**src/rtl/sam_enc_p.sv**
```systemverilog
// Pulse-width serial decoder: loads a frame length, XOR key and caps mask in CONFG,
// then decodes ones/zeros run-length symbols into MSG_W-bit frames in NORM.
module sam_enc_p #(
  parameter int MSG_W   = 8,
  parameter int CNT_W   = 6,
  parameter int MIN_RUN = 10,
  parameter int MAX_RUN = 60
) (
  input  logic             clk,
  input  logic             reset,
  input  logic             str,
  input  logic             mode,
  output logic [MSG_W-1:0] mesg,
  output logic [MSG_W-1:0] msgcd,
  output logic             mesg_vld,
  output logic             conf_done
);

  typedef enum logic [1:0] {
    IDLE  = 2'd0,
    CONFG = 2'd1,
    NORM  = 2'd2
  } state_t;

  typedef enum logic [1:0] {
    PH_LEN  = 2'd0,
    PH_KEY  = 2'd1,
    PH_CAPS = 2'd2,
    PH_DONE = 2'd3
  } phase_t;

  localparam logic [3:0]       MSG_W4  = MSG_W[3:0];
  localparam logic [CNT_W:0]   MIN_S   = MIN_RUN[CNT_W:0];
  localparam logic [CNT_W:0]   MAX_S   = MAX_RUN[CNT_W:0];
  localparam logic [CNT_W-1:0] CNT_ONE = {{(CNT_W-1){1'b0}}, 1'b1};
  localparam logic [CNT_W-1:0] CNT_MAX = {CNT_W{1'b1}};
  localparam logic [MSG_W-1:0] VEC_ONE = {{(MSG_W-1){1'b0}}, 1'b1};

  state_t             state_r;
  state_t             state_nxt_s;
  phase_t             phase_r;
  logic [3:0]         cfg_cnt_r;
  logic [2:0]         len_sh_r;
  logic [3:0]         n_r;
  logic [MSG_W-1:0]   key_r;
  logic [MSG_W-1:0]   caps_r;
  logic [CNT_W-1:0]   ones_r;
  logic [CNT_W-1:0]   zeros_r;
  logic [3:0]         idx_r;
  logic [MSG_W-1:0]   shadow_r;

  logic               cfg_start_s;
  logic               cfg_load_s;
  logic               run_s;
  logic [CNT_W:0]     sum_s;
  logic               close_s;
  logic               accept_s;
  logic               bit_s;
  logic               last_s;
  logic [MSG_W-1:0]   frame_s;
  logic [3:0]         len_full_s;

  // Length field of 0 or beyond the message width means "use the full width".
  function automatic logic [3:0] clamp_len(input logic [3:0] len);
    if (len == 4'd0 || len > MSG_W4) begin
      return MSG_W4;
    end else begin
      return len;
    end
  endfunction

  function automatic logic [MSG_W-1:0] set_bit(input logic [MSG_W-1:0] vec,
                                               input logic [3:0] pos,
                                               input logic b);
    return (vec & ~(VEC_ONE << pos)) | ({{(MSG_W-1){1'b0}}, b} << pos);
  endfunction

  // State register.
  always_ff @(posedge clk or negedge reset) begin
    if (!reset) begin
      state_r <= IDLE;
    end else begin
      state_r <= state_nxt_s;
    end
  end

  // Next-state decode.
  always_comb begin
    state_nxt_s = state_r;
    case (state_r)
      IDLE: begin
        if (mode) state_nxt_s = CONFG;
        else      state_nxt_s = IDLE;
      end
      CONFG: begin
        if (mode)           state_nxt_s = CONFG;
        else if (conf_done) state_nxt_s = NORM;
        else                state_nxt_s = IDLE;
      end
      NORM: begin
        if (mode) state_nxt_s = IDLE;
        else      state_nxt_s = NORM;
      end
      default: state_nxt_s = IDLE;
    endcase
  end

  // FSM control outputs.
  always_comb begin
    cfg_start_s = 1'b0;
    cfg_load_s  = 1'b0;
    run_s       = 1'b0;
    case (state_r)
      IDLE:    cfg_start_s = mode;
      CONFG:   cfg_load_s  = 1'b1;
      NORM:    run_s       = ~mode;
      default: run_s       = 1'b0;
    endcase
  end

  // Symbol classification from the current run counters.
  always_comb begin
    sum_s      = {1'b0, ones_r} + {1'b0, zeros_r};
    close_s    = run_s && str && (zeros_r != {CNT_W{1'b0}});
    accept_s   = close_s && (sum_s >= MIN_S) && (sum_s <= MAX_S);
    bit_s      = (ones_r >= zeros_r);
    last_s     = accept_s && (idx_r == 4'd0);
    frame_s    = set_bit(shadow_r, idx_r, bit_s);
    len_full_s = clamp_len({len_sh_r, str});
  end

  // Configuration loader: length, then key, then caps, all MSB-first.
  always_ff @(posedge clk or negedge reset) begin
    if (!reset) begin
      phase_r   <= PH_LEN;
      cfg_cnt_r <= 4'd0;
      len_sh_r  <= 3'd0;
      n_r       <= 4'd0;
      key_r     <= {MSG_W{1'b0}};
      caps_r    <= {MSG_W{1'b0}};
      conf_done <= 1'b0;
    end else if (cfg_start_s) begin
      phase_r   <= PH_LEN;
      cfg_cnt_r <= 4'd0;
      len_sh_r  <= 3'd0;
      n_r       <= 4'd0;
      key_r     <= {MSG_W{1'b0}};
      caps_r    <= {MSG_W{1'b0}};
      conf_done <= 1'b0;
    end else if (cfg_load_s) begin
      case (phase_r)
        PH_LEN: begin
          len_sh_r <= {len_sh_r[1:0], str};
          if (cfg_cnt_r == 4'd3) begin
            n_r       <= len_full_s;
            cfg_cnt_r <= len_full_s - 4'd1;
            phase_r   <= PH_KEY;
          end else begin
            cfg_cnt_r <= cfg_cnt_r + 4'd1;
          end
        end
        PH_KEY: begin
          key_r <= set_bit(key_r, cfg_cnt_r, str);
          if (cfg_cnt_r == 4'd0) begin
            cfg_cnt_r <= n_r - 4'd1;
            phase_r   <= PH_CAPS;
          end else begin
            cfg_cnt_r <= cfg_cnt_r - 4'd1;
          end
        end
        PH_CAPS: begin
          caps_r <= set_bit(caps_r, cfg_cnt_r, str);
          if (cfg_cnt_r == 4'd0) begin
            phase_r   <= PH_DONE;
            conf_done <= 1'b1;
          end else begin
            cfg_cnt_r <= cfg_cnt_r - 4'd1;
          end
        end
        PH_DONE: phase_r <= PH_DONE;
        default: phase_r <= PH_DONE;
      endcase
    end
  end

  // Saturating run counters; a leading 0 with no preceding 1 is ignored.
  always_ff @(posedge clk or negedge reset) begin
    if (!reset) begin
      ones_r  <= {CNT_W{1'b0}};
      zeros_r <= {CNT_W{1'b0}};
    end else if (!run_s) begin
      ones_r  <= {CNT_W{1'b0}};
      zeros_r <= {CNT_W{1'b0}};
    end else if (str) begin
      if (zeros_r != {CNT_W{1'b0}}) begin
        ones_r  <= CNT_ONE;
        zeros_r <= {CNT_W{1'b0}};
      end else if (ones_r != CNT_MAX) begin
        ones_r <= ones_r + CNT_ONE;
      end
    end else if (ones_r != {CNT_W{1'b0}} && zeros_r != CNT_MAX) begin
      zeros_r <= zeros_r + CNT_ONE;
    end
  end

  // Frame assembly and output update on the bit-0 symbol.
  always_ff @(posedge clk or negedge reset) begin
    if (!reset) begin
      shadow_r <= {MSG_W{1'b0}};
      idx_r    <= 4'd0;
      mesg     <= {MSG_W{1'b0}};
      msgcd    <= {MSG_W{1'b0}};
    end else if (!run_s) begin
      shadow_r <= {MSG_W{1'b0}};
      idx_r    <= n_r - 4'd1;
    end else if (accept_s) begin
      if (last_s) begin
        shadow_r <= {MSG_W{1'b0}};
        idx_r    <= n_r - 4'd1;
        mesg     <= frame_s;
        msgcd    <= (frame_s ^ key_r) | caps_r;
      end else begin
        shadow_r <= frame_s;
        idx_r    <= idx_r - 4'd1;
      end
    end
  end

  // One-cycle valid pulse accompanying each output update.
  always_ff @(posedge clk or negedge reset) begin
    if (!reset) begin
      mesg_vld <= 1'b0;
    end else begin
      mesg_vld <= last_s;
    end
  end

endmodule

```
**config.mk**
```make
export PLATFORM = ihp-sg13g2
export DESIGN_NAME = sam_enc_p
export DESIGN_NICKNAME = d
export VERILOG_FILES = /design/src/rtl/sam_enc_p.sv
export SDC_FILE = /design/constraint.sdc
export NUM_CORES = 1
export LEC_CHECK = 0
export BUFFER_PORTS_ARGS = -buffer_cell sg13g2_buf_2
export CAP_MARGIN = 25
export CELL_PAD_IN_SITES_DETAIL_PLACEMENT = 0
export CELL_PAD_IN_SITES_GLOBAL_PLACEMENT = 2
export CORE_ASPECT_RATIO = 0.7
export CORE_UTILIZATION = 44
export CTS_BUF_LIST = sg13g2_buf_8
export DETAILED_ROUTE_END_ITERATION = 10
export PLACE_DENSITY = 0.85
export REMOVE_ABC_BUFFERS = 1
export SLEW_MARGIN = 30
export SYNTH_ARGS = -nofsm -noshare
export SYNTH_HDL_FRONTEND = slang
export SYNTH_SLANG_ARGS = --single-unit
```
**constraint.sdc**
```tcl
create_clock -name clk -period 2.85 [get_ports clk]
set_input_delay 0.285 -clock clk [delete_from_list [all_inputs] [get_ports clk]]
set_output_delay 0.285 -clock clk [all_outputs]
set_load 0.05 [all_outputs]
```
==> flow_summary.yaml, run 1 <==
setup_path:
  path_class: "reg -> reg"
  crit_arrival_ns: 2.43
  crit_required_ns: 2.94
  crit_path_end_kind: "flip-flop"
  crit_path_top_delay_cell: "a221oi_1"
  path_cells: "buf_1, a21oi_1, a221oi_1, o21ai_1, nand3_1, a221oi_1, or4_1, buf_1, buf_1, nand2_1, o21ai_1"
  reg2reg_depth: 11
  start_kind: "flip-flop"
  regToRegEndpoint: "mesg[4]"
  worstSetupPathDepth: 11
  cp_common_cell: "buf_1"
  regToRegStartpoint: "ones_r[1]"
  r2r_setup_slack_ns: 0.52
  critical-path-max-stage-delay_ns: 0.41
  cp.buffers_inverters: 3
  cp_top_family: "compound AO/OA/AOI/OAI gates"
  cp_max_fo: 8
timing:
  max_slew.worst_pin.slew_ns: 0.448
  period_needed_ns: 2.33
  drv_fanout: 1
  setup_viol: 0
  max_freq_mhz: 428
  tns_ns: 0
  skew_ns: 0.00230
  rsz0062_at_grt: "false"
  slew_violations: 0
  finalHoldViolations: 0
  slew_headroom_pct: 82.1
  fin_crit_sh_pct: 81.9
clocking:
  cts.clk_slew.worst_paths_ns: 0.03
  cts-root-buf: "buf_8"
  cts_resized: 0
  clock_sinks: 72
  ctsHoldBuffers: 0
  clk_latency_ns: 0.23
  post-cts-setup-buffer-count: 0
  cts_tree: "done"
  numCtsBuffers: 17
  htreeDepth: 4
  cts_max_path_buffers: 2
layout:
  diodes: 0
  multi_input_area_um2: 3930
  seq_area_um2: 3530
  nets: 595
  drive_gt1_share_pct: 6.70
  area_delta_synth_final_pct: 6.65
  n_fill_cell: 1055
min_path:
  holdCritPathClass: "in -> reg"
  hold_start: "mode"
  hold_path_end: "state_r[1]"
  holdPathStages: 2
detailed_routing:
  post_drt_wl_per_cell_um: 25.7
  num_vias: 3894
  drt_wl_total_mm: 15.3
  drc_errors: 0
  first_iter_violations: 204
  first_pass_iters: 4
  viasPerCell: 6.52
  drtAntennaViolNets: 0
yosys:
  synth_common_cells: "o21ai_1 (78), dfrbpq_1 (72), nor2_1 (61), nand2_1 (52)"
  netlist_area_um2: 7990
  synth-seq-cells: 72
  synth_top_area_share_pct: 44.1
  synth_most_common_cell: "o21ai_1"
  synth_seq_area_share_pct: 44.1
  yosysUniqueCellTypes: 31
  yosys_warnings: 1
  yosysTopAreaCell: "dfrbpq_1"
  synthCells: 557
  synth.area.top_cells: "dfrbpq_1 (44%), o21ai_1 (8.9%), nor2_1 (5.5%)"
  synthFlopType: "dfrbpq_1"
  syn_area_per_cell_um2: 14.4
global_routing:
  grt_pass1_vias: 4058
  overflow: 0
  track_usage_pct: 7.46
  grt_pass1_wl_mm: 25.0
  grt_start_max_net_pins: 17
  antenna_found_initial: 0
outcome:
  violations: "fanout limit"
  status: "finished with violations"
place:
  gp_congestion: 0.456
  portBuffers: 21
  hpwl_mm: 12.1
power_and_ir_drop:
  leakagePower_uw: 0.605
  vdd.ir_drop.worst_v: 0.00352
  fin_total_pwr_uw: 3050
  power_density_nw_per_um2: 357
floorplanning:
  die_h_um: 148
  core_area_um2: 17600
  num_io_pins: 22
  num_tap_cells: 0
  rows: 29
  die_width_um: 196
  initial_core_util_pct: 45.4
  die_area_um2: 29000
run:
  max_cap_violations: 0
worst max-delay path by stage:
stage / startpoint / endpoint / slack (ns)
floorplan: ones_r[0] / msgcd[0] / 0.95
global placement: ones_r[1] / mesg[6] / 0.69
detailed placement: ones_r[1] / mesg[5] / 0.57
CTS: ones_r[1] / mesg[5] / 0.55
global route: ones_r[1] / mesg[5] / 0.25
finish: ones_r[1] / mesg[4] / 0.52
cells by family (layout without fill, tap and decap cells):
family / Yosys count / count (layout) / share of synthesized area, %
XOR/XNOR: 25 / 25 / 4.54
multiplexers: 5 / 5 / 1.13
AO/OA/AOI/OAI: 144 / 144 / 18.0
flip-flops: 72 / 72 / 44.1
buffers and inverters: 74 / 114 / 6.76
AND/OR/NAND/NOR: 237 / 237 / 25.4
sequential cells by signal, summed over array words and instances, names as in the netlist, 4 cells and up:
name	count
key_r	8
ones_r	6
mesg	8
msgcd	8
zeros_r	6
caps_r	8
shadow_r	7
n_r	4
cfg_cnt_r	4
idx_r	4
per-layer routing:
layer   global-route usage [%]  routed length, um  vias to the layer above
Metal5                       0                 36                        -
Metal4                       0                229                        4
Metal3                    14.5               8460                       58
Metal2                    15.3               6610                     1815
Metal1                       -                  -                     2017
stage by stage:
| stage | instance area (um2) | worst slack [ns] | utilization (%) | instances | hold slack (ns) |
|---|---|---|---|---|---|
| 3_5_place_dp | 8080 | 0.566 | 45.8 | 572 | 0.275 |
| 2_1_floorplan | 7620 | 0.949 | - | 514 | 0.270 |
| 5_1_grt | 8530 | 0.248 | 48.4 | 597 | 0.204 |
| 3_3_place_gp | 8080 | 0.688 | 45.8 | 572 | 0.274 |
| 4_1_cts | 8530 | 0.547 | 48.4 | 597 | 0.202 |
| 6_report | 8530 | 0.515 | 48.4 | 597 | 0.212 |
worst reg2reg max path: stages, from the launching register on:
cell	delay, ns
dfrbpq_1	0.21
buf_1	0.14
a21oi_1	0.11
a221oi_1	0.18
o21ai_1	0.21
nand3_1	0.14
a221oi_1	0.41
or4_1	0.30
buf_1	0.18
buf_1	0.18
nand2_1	0.08
o21ai_1	0.04
power breakdown:
part	switching, uW	internal, uW
Clock	280	442
Sequential	101	1550
Combinational	425	244
Total	806	2240
layout make-up:
class                           count  area share, %
Clock buffer                       17           4.70
Clock inverter                      8          0.511
Inverter                           31           1.98
Multi-Input combinational cell    411           46.1
Sequential cell                    72           41.4
Timing Repair Buffer               58           5.38
cell usage in the layout (no fill, tap or decap):
master / instances
and3_1: 1
or4_1: 2
mux2_1: 5
a221oi_1: 15
nand4_1: 5
inv_1: 39
xnor2_1: 12
buf_2: 21
a21o_1: 8
nor2b_1: 28
nand2b_1: 15
o21ai_1: 78
and2_1: 17
and4_1: 3
nand3b_1: 4
buf_8: 17
or3_1: 2
nor3_2: 1
dfrbpq_1: 72
nand2_1: 52
nor3_1: 9
xor2_1: 13
nor4_2: 1
a22oi_1: 12
nor2_1: 61
nand3_1: 24
buf_1: 37
nor4_1: 4
or2_1: 8
a21oi_1: 31
Power figures use the tool's default switching activity.
==> run 2, diff against run 1 <==
--- a/config.mk
+++ b/config.mk
@@ -10,10 +10,10 @@
 export CELL_PAD_IN_SITES_DETAIL_PLACEMENT = 0
 export CELL_PAD_IN_SITES_GLOBAL_PLACEMENT = 2
 export CORE_ASPECT_RATIO = 0.7
-export CORE_UTILIZATION = 44
+export CORE_UTILIZATION = 37
 export CTS_BUF_LIST = sg13g2_buf_8
 export DETAILED_ROUTE_END_ITERATION = 10
-export PLACE_DENSITY = 0.85
+export PLACE_DENSITY = 0.75
 export REMOVE_ABC_BUFFERS = 1
 export SLEW_MARGIN = 30
 export SYNTH_ARGS = -nofsm -noshare
==> constraint.sdc (replaced) <==
create_clock -name clk -period 1.9 [get_ports clk]
set_input_delay 0.19 -clock clk [delete_from_list [all_inputs] [get_ports clk]]
set_output_delay 0.19 -clock clk [all_outputs]
set_load 0.05 [all_outputs]
==> run 2 against run 1 <==
Net effect:
- the flow still finishes with violations (fanout limit)
- die area up 15%
- cell area up 5.7%
- via count up 4.5%
- sequential share of layout area down 2.1 points
- critical path depth unchanged
- worst hold slack worse by 0.10 ns
- total power up 51%
- clock-buffer cell count unchanged
- largest cell class unchanged
==> flow_summary.yaml, run 2 (synthesis results as in run 1) <==
detailed_routing:
  viasPerCell: 6.37
  wl_metal2_mm: 7.42
  first_pass_iters: 4
  num_vias: 4068
  drtAntennaViolNets: 0
  drc_errors: 0
  wl_metal3_mm: 8.82
  wl_metal4_um: 301
  first_iter_violations: 178
  drt_wl_total_mm: 16.5
  post_drt_wl_per_cell_um: 25.9
setup_path:
  crit_required_ns: 1.99
  crit_arrival_ns: 1.97
  start_kind: "flip-flop"
  path_class: "reg -> reg"
  crit_path_end_kind: "flip-flop"
  cp_max_fo: 7
outcome:
  status: "finished with violations"
  violations: "fanout limit"
timing:
  max_slew.worst_pin.slew_ns: 0.347
  period_needed_ns: 1.88
  max_freq_mhz: 533
  slew_violations: 0
  setup_viol: 0
  rsz0062_at_grt: "true"
  drv_fanout: 1
  skew_ns: 0.00526
  fin_crit_sh_pct: 98.7
  finalHoldViolations: 0
  slew_headroom_pct: 86.1
  finalWorstSetupSlack_ns: 0.0239
power_and_ir_drop:
  power_density_nw_per_um2: 510
  vdd.ir_drop.worst_v: 0.00824
  fin_total_pwr_uw: 4600
  leakagePower_uw: 0.800
place:
  dp_slack_ns: -0.0328
  hpwl_mm: 12.8
  gp_congestion: 0.452
  portBuffers: 21
  dpl_cell_area_um2: 8250
layout:
  nets: 637
  seq_area_um2: 3540
  layout_common_cells: "o21ai_1 (78), dfrbpq_1 (67), buf_1 (63)"
  drive_gt1_share_pct: 11.3
  diodes: 0
  final_common_cell: "o21ai_1"
  area_delta_synth_final_pct: 12.8
  multi_input_area_um2: 3970
  stdcell_area_um2: 9010
  n_fill_cell: 1330
floorplanning:
  core_area_um2: 21200
  num_tap_cells: 0
  initial_core_util_pct: 37.7
  rows: 32
  die_h_um: 158
  num_io_pins: 22
  die_width_um: 211
  die_area_um2: 33300
clocking:
  ctsHoldBuffers: 0
  clk_latency_ns: 0.23
  cts.clk_slew.worst_paths_ns: 0.03
  cts-root-buf: "buf_8"
  cts_tree: "done"
  numCtsBuffers: 17
  htreeDepth: 4
  clock_sinks: 72
  cts_max_path_buffers: 2
global_routing:
  grt_start_max_net_pins: 17
  antenna_found_initial: 0
  grt_pass1_wl_mm: 26.1
  overflow: 0
  grt_pass1_vias: 4161
  track_usage_pct: 6.87
run:
  max_cap_violations: 0
min_path:
  holdCritPathClass: "in -> reg"
[run 2: cell count changes in the layout (fill, tap and decap cells not counted), sizes merged]
cell and delta:
buf +42
[run 2: report_power, final]
part / internal [uW] / switching [uW]
combinational: 367 / 633
clock: 663 / 443
sequential: 2330 / 160
total: 3360 / 1240
[run 2: layer usage]
layer   up-vias  part of all wire, %  global-route usage (%)
Metal4        0                  1.8                       0
Metal3       66                   53                    12.9
Metal1     2105                    -                       -
Metal2     1897                   45                    14.8
Metal5        -                    0                       0
[run 2: metrics by stage]
stage,hold WS (ns),std cells,util [%],TNS [ns]
final,0.111,639,42.5,0
after global routing,0.101,639,42.5,-2.57
after CTS,0.0923,622,41.1,0
after detailed placement,0.276,595,38.9,-0.206
after global placement,0.270,595,38.9,0
after floorplan,0.246,514,-,-0.00146
[run 2: worst paths after layout]
| check | start | end | slack (ns) | cells after the start |
|---|---|---|---|---|
| min | mode | state_r[1] | 0.11 | 2 |
| min reg2reg | mesg[2] | mesg[2] | 0.28 | 2 |
| min in group asynchronous | reset | idx_r[2] | 0.38 | 2 |
| max reg2reg | ones_r[2] | msgcd[7] | 0.02 | 11 |
| max in group asynchronous | reset | key_r[6] | 1.16 | 3 |
| max | ones_r[2] | msgcd[7] | 0.02 | 11 |
[run 2: timing repair]
item,CTS,global route
cloned,0,0
gates resized for setup,2,33
pin swaps,2,25
endpoints found under the hold margin,0,0
setup endpoints to repair,10,27
setup buffers,2,17
[run 2: final cells by class]
class / instances / share of cell area (%)
sequential: 72 / 39.2
inverter: 31 / 1.87
multi-input combinational: 411 / 44.0
clock inverter: 8 / 0.483
timing repair buffer: 100 / 9.92
clock buffer: 17 / 4.45
[run 2: worst max-delay path: stages (launching register included)]
cell and delay, ns:
dfrbpq_2 0.23, nand2_1 0.11, a221oi_1 0.25, buf_1 0.13, o21ai_1 0.09, o21ai_1 0.14, a221oi_1 0.11, buf_2 0.12
or4_1 0.28, buf_8 0.12, buf_8 0.08, a22oi_1 0.08
==> run 3, diff against run 2 <==
==> config.mk (replaced) <==
export PLATFORM = ihp-sg13g2
export DESIGN_NAME = sam_enc_p
export DESIGN_NICKNAME = d
export VERILOG_FILES = /design/src/rtl/sam_enc_p.sv
export SDC_FILE = /design/constraint.sdc
export NUM_CORES = 1
export LEC_CHECK = 0
export ABC_AREA = 1
export BUFFER_PORTS_ARGS = -buffer_cell sg13g2_buf_2
export CAP_MARGIN = 25
export CELL_PAD_IN_SITES_DETAIL_PLACEMENT = 1
export CELL_PAD_IN_SITES_GLOBAL_PLACEMENT = 1
export CORE_ASPECT_RATIO = 0.7
export CORE_UTILIZATION = 53
export CTS_BUF_LIST = sg13g2_buf_8
export DETAILED_ROUTE_END_ITERATION = 10
export PLACE_DENSITY = 0.85
export REMOVE_ABC_BUFFERS = 1
export SLEW_MARGIN = 30
export SYNTH_ARGS = -nofsm -noshare
export SYNTH_HDL_FRONTEND = slang
export SYNTH_SLANG_ARGS = --single-unit
==> constraint.sdc (replaced) <==
create_clock -name clk -period 2.2 [get_ports clk]
set_input_delay 0.22 -clock clk [delete_from_list [all_inputs] [get_ports clk]]
set_output_delay 0.22 -clock clk [all_outputs]
set_load 0.05 [all_outputs]
==> run 3 against run 2 <==
Net effect:
- the flow still finishes with violations (fanout limit)
- synthesized cell count decreased by 2.5%
- setup slack improved by 0.26 ns
- cell area fell by 9.5%
- largest cell class is now registers
- largest power group unchanged
==> flow_summary.yaml, run 3 <==
clocking:
  htreeDepth: 4
  clk_latency_ns: 0.22
  numCtsBuffers: 17
  clock_sinks: 73
  ctsHoldBuffers: 0
  cts_max_path_buffers: 2
  cts-root-buf: "buf_8"
  post-cts-setup-buffer-count: 0
  cts.clk_slew.worst_paths_ns: 0.03
  cts_resized: 0
  cts_tree: "done"
place:
  hpwl_mm: 12.5
  dpl_cell_area_um2: 7720
  gp_congestion: 0.452
  portBuffers: 21
timing:
  slew_headroom_pct: 85.1
  max_slew.worst_pin.slew_ns: 0.374
  setup_viol: 0
  finalHoldViolations: 0
  max_freq_mhz: 521
  fin_crit_sh_pct: 87.2
  skew_ns: 0.00483
  tns_ns: 0
  period_needed_ns: 1.92
  rsz0062_at_grt: "false"
  drv_fanout: 1
  slew_violations: 0
floorplanning:
  initial_core_util_pct: 54.2
  die_width_um: 178
  num_tap_cells: 0
  die_area_um2: 24100
  core_area_um2: 14000
  num_io_pins: 22
  rows: 26
  die_h_um: 135
yosys:
  syn_area_per_cell_um2: 14.0
  synth_most_common_cell: "nand2_1"
  synth_top_area_share_pct: 47.1
  netlist_area_um2: 7600
  yosysTopAreaCell: "dfrbpq_1"
  synthCells: 543
  synth_common_cells: "nand2_1 (99), o21ai_1 (90), inv_1 (78), dfrbpq_1 (73), nor2_1 (55)"
  yosys_warnings: 1
  synth-seq-cells: 73
  yosysUniqueCellTypes: 29
  synthFlopType: "dfrbpq_1"
  synth.area.top_cells: "dfrbpq_1 (47%), o21ai_1 (11%), nand2_1 (9.5%)"
  synth_seq_area_share_pct: 47.1
layout:
  drive_gt1_share_pct: 9.53
  diodes: 0
  final_common_cell: "nand2_1"
  nets: 597
  n_fill_cell: 1002
  layout_common_cells: "nand2_1 (99), o21ai_1 (90), inv_1 (85)"
  multi_input_area_um2: 3330
  seq_area_um2: 3580
  stdcell_area_um2: 8160
  area_delta_synth_final_pct: 7.33
global_routing:
  grt_pass1_vias: 3967
  track_usage_pct: 9.21
  overflow: 0
  antenna_found_initial: 0
  grt_start_max_net_pins: 17
  grt_pass1_wl_mm: 25.4
setup_path:
  cp_max_fo: 8
  worstSetupPathDepth: 13
  crit_arrival_ns: 2.00
  crit_required_ns: 2.28
  cp_common_cell: "nand3_1"
  crit_start: "ones_r[1]"
  crit_path_end_kind: "flip-flop"
  cp_top_family: "simple AND/OR/NAND/NOR gates"
  path_cells: "xor2_1, nand2_2, nand3_1, nand3_1, nand2_2, nand2_2, nand3_1, nor2_1, nor2_2, nand3_1, buf_1, buf_1, o21ai_1"
  crit_path_top_delay_cell: "dfrbpq_1"
  reg2reg_depth: 13
  path_class: "reg -> reg"
  critical-path-max-stage-delay_ns: 0.24
  regToRegStartpoint: "ones_r[1]"
  start_kind: "flip-flop"
  cp.buffers_inverters: 2
detailed_routing:
  drt_wl_total_mm: 15.8
  drtAntennaViolNets: 0
  viasPerCell: 6.34
  first_pass_iters: 4
  num_vias: 3791
  post_drt_wl_per_cell_um: 26.5
  first_iter_violations: 173
  drc_errors: 0
outcome:
  violations: "fanout limit"
  status: "finished with violations"
power_and_ir_drop:
  leakagePower_uw: 0.339
  vdd.ir_drop.worst_v: 0.00680
  power_density_nw_per_um2: 497
min_path:
  hold_start: "mode"
  holdPathStages: 3
  holdCritPathClass: "in -> reg"
run:
  max_cap_violations: 0
[run 3: changes by cell type in the layout (fill, tap and decap cells not counted), sizes merged, moves of 9 or more]
cell,before,now
and2,17,2
nand3,24,33
a221oi,15,0
nor2b,28,4
inv,39,89
o21ai,78,90
xor2,13,2
nand2,52,107
buf,117,60
[run 3: where the power goes]
part           switching (uW)  total [uW]  internal (uW)
Clock                     367         938            571
Combinational             639         914            275
Sequential                126        2200           2070
[run 3: layout make-up]
type	instances	share of cell area (%)
timing repair buffer	43	4.29
sequential	73	43.8
clock buffer	17	4.92
multi-input combinational	376	40.9
inverter	82	5.61
clock inverter	7	0.467
[run 3: per-layer routing]
layer   wire (um)  GRT usage, %  part of all wire, %
Metal3       7100          14.7                   45
Metal2       8410          23.1                   53
Metal5          0             0                    0
Metal4        330             0                  2.1
[run 3: stage by stage]
stage | std cells | worst slack (ns) | hold WS [ns] | power (uW) | util [%]
2_1_floorplan | 531 | 0.0468 | 0.264 | 2790 | -
3_3_place_gp | 574 | 0.398 | 0.276 | 3040 | 55.1
3_5_place_dp | 574 | 0.338 | 0.282 | 3110 | 55.1
4_1_cts | 598 | 0.312 | 0.215 | 4050 | 58.2
5_1_grt | 598 | 0.0993 | 0.224 | 4240 | 58.2
6_report | 598 | 0.281 | 0.231 | 4050 | 58.2
[run 3: final timing paths]
kind / end / slack, ns
setup / recovery: mesg[6] / 0.28
hold / removal: state_r[0] / 0.23
setup reg to reg: mesg[6] / 0.28
hold reg to reg: shadow_r[4] / 0.29
max in group asynchronous: idx_r[1] / 1.30
min in group asynchronous: key_r[1] / 0.26
[run 3: logic make-up after synthesis]
family                    after synthesis  share of synthesized area [%]
and+or+nand+nor                       231                           24.5
AOI/OAI and AO/OA                     125                           15.0
buffers and inverters                  94                           9.07
DFF                                    73                           47.1
xor gates and xnor gates               12                           2.29
muxes                                   8                           2.03
[run 3: tightest hold or removal path: stages]
cell	delay [ns]
buf_2	0.08
inv_1	0.05
nor2_1	0.06
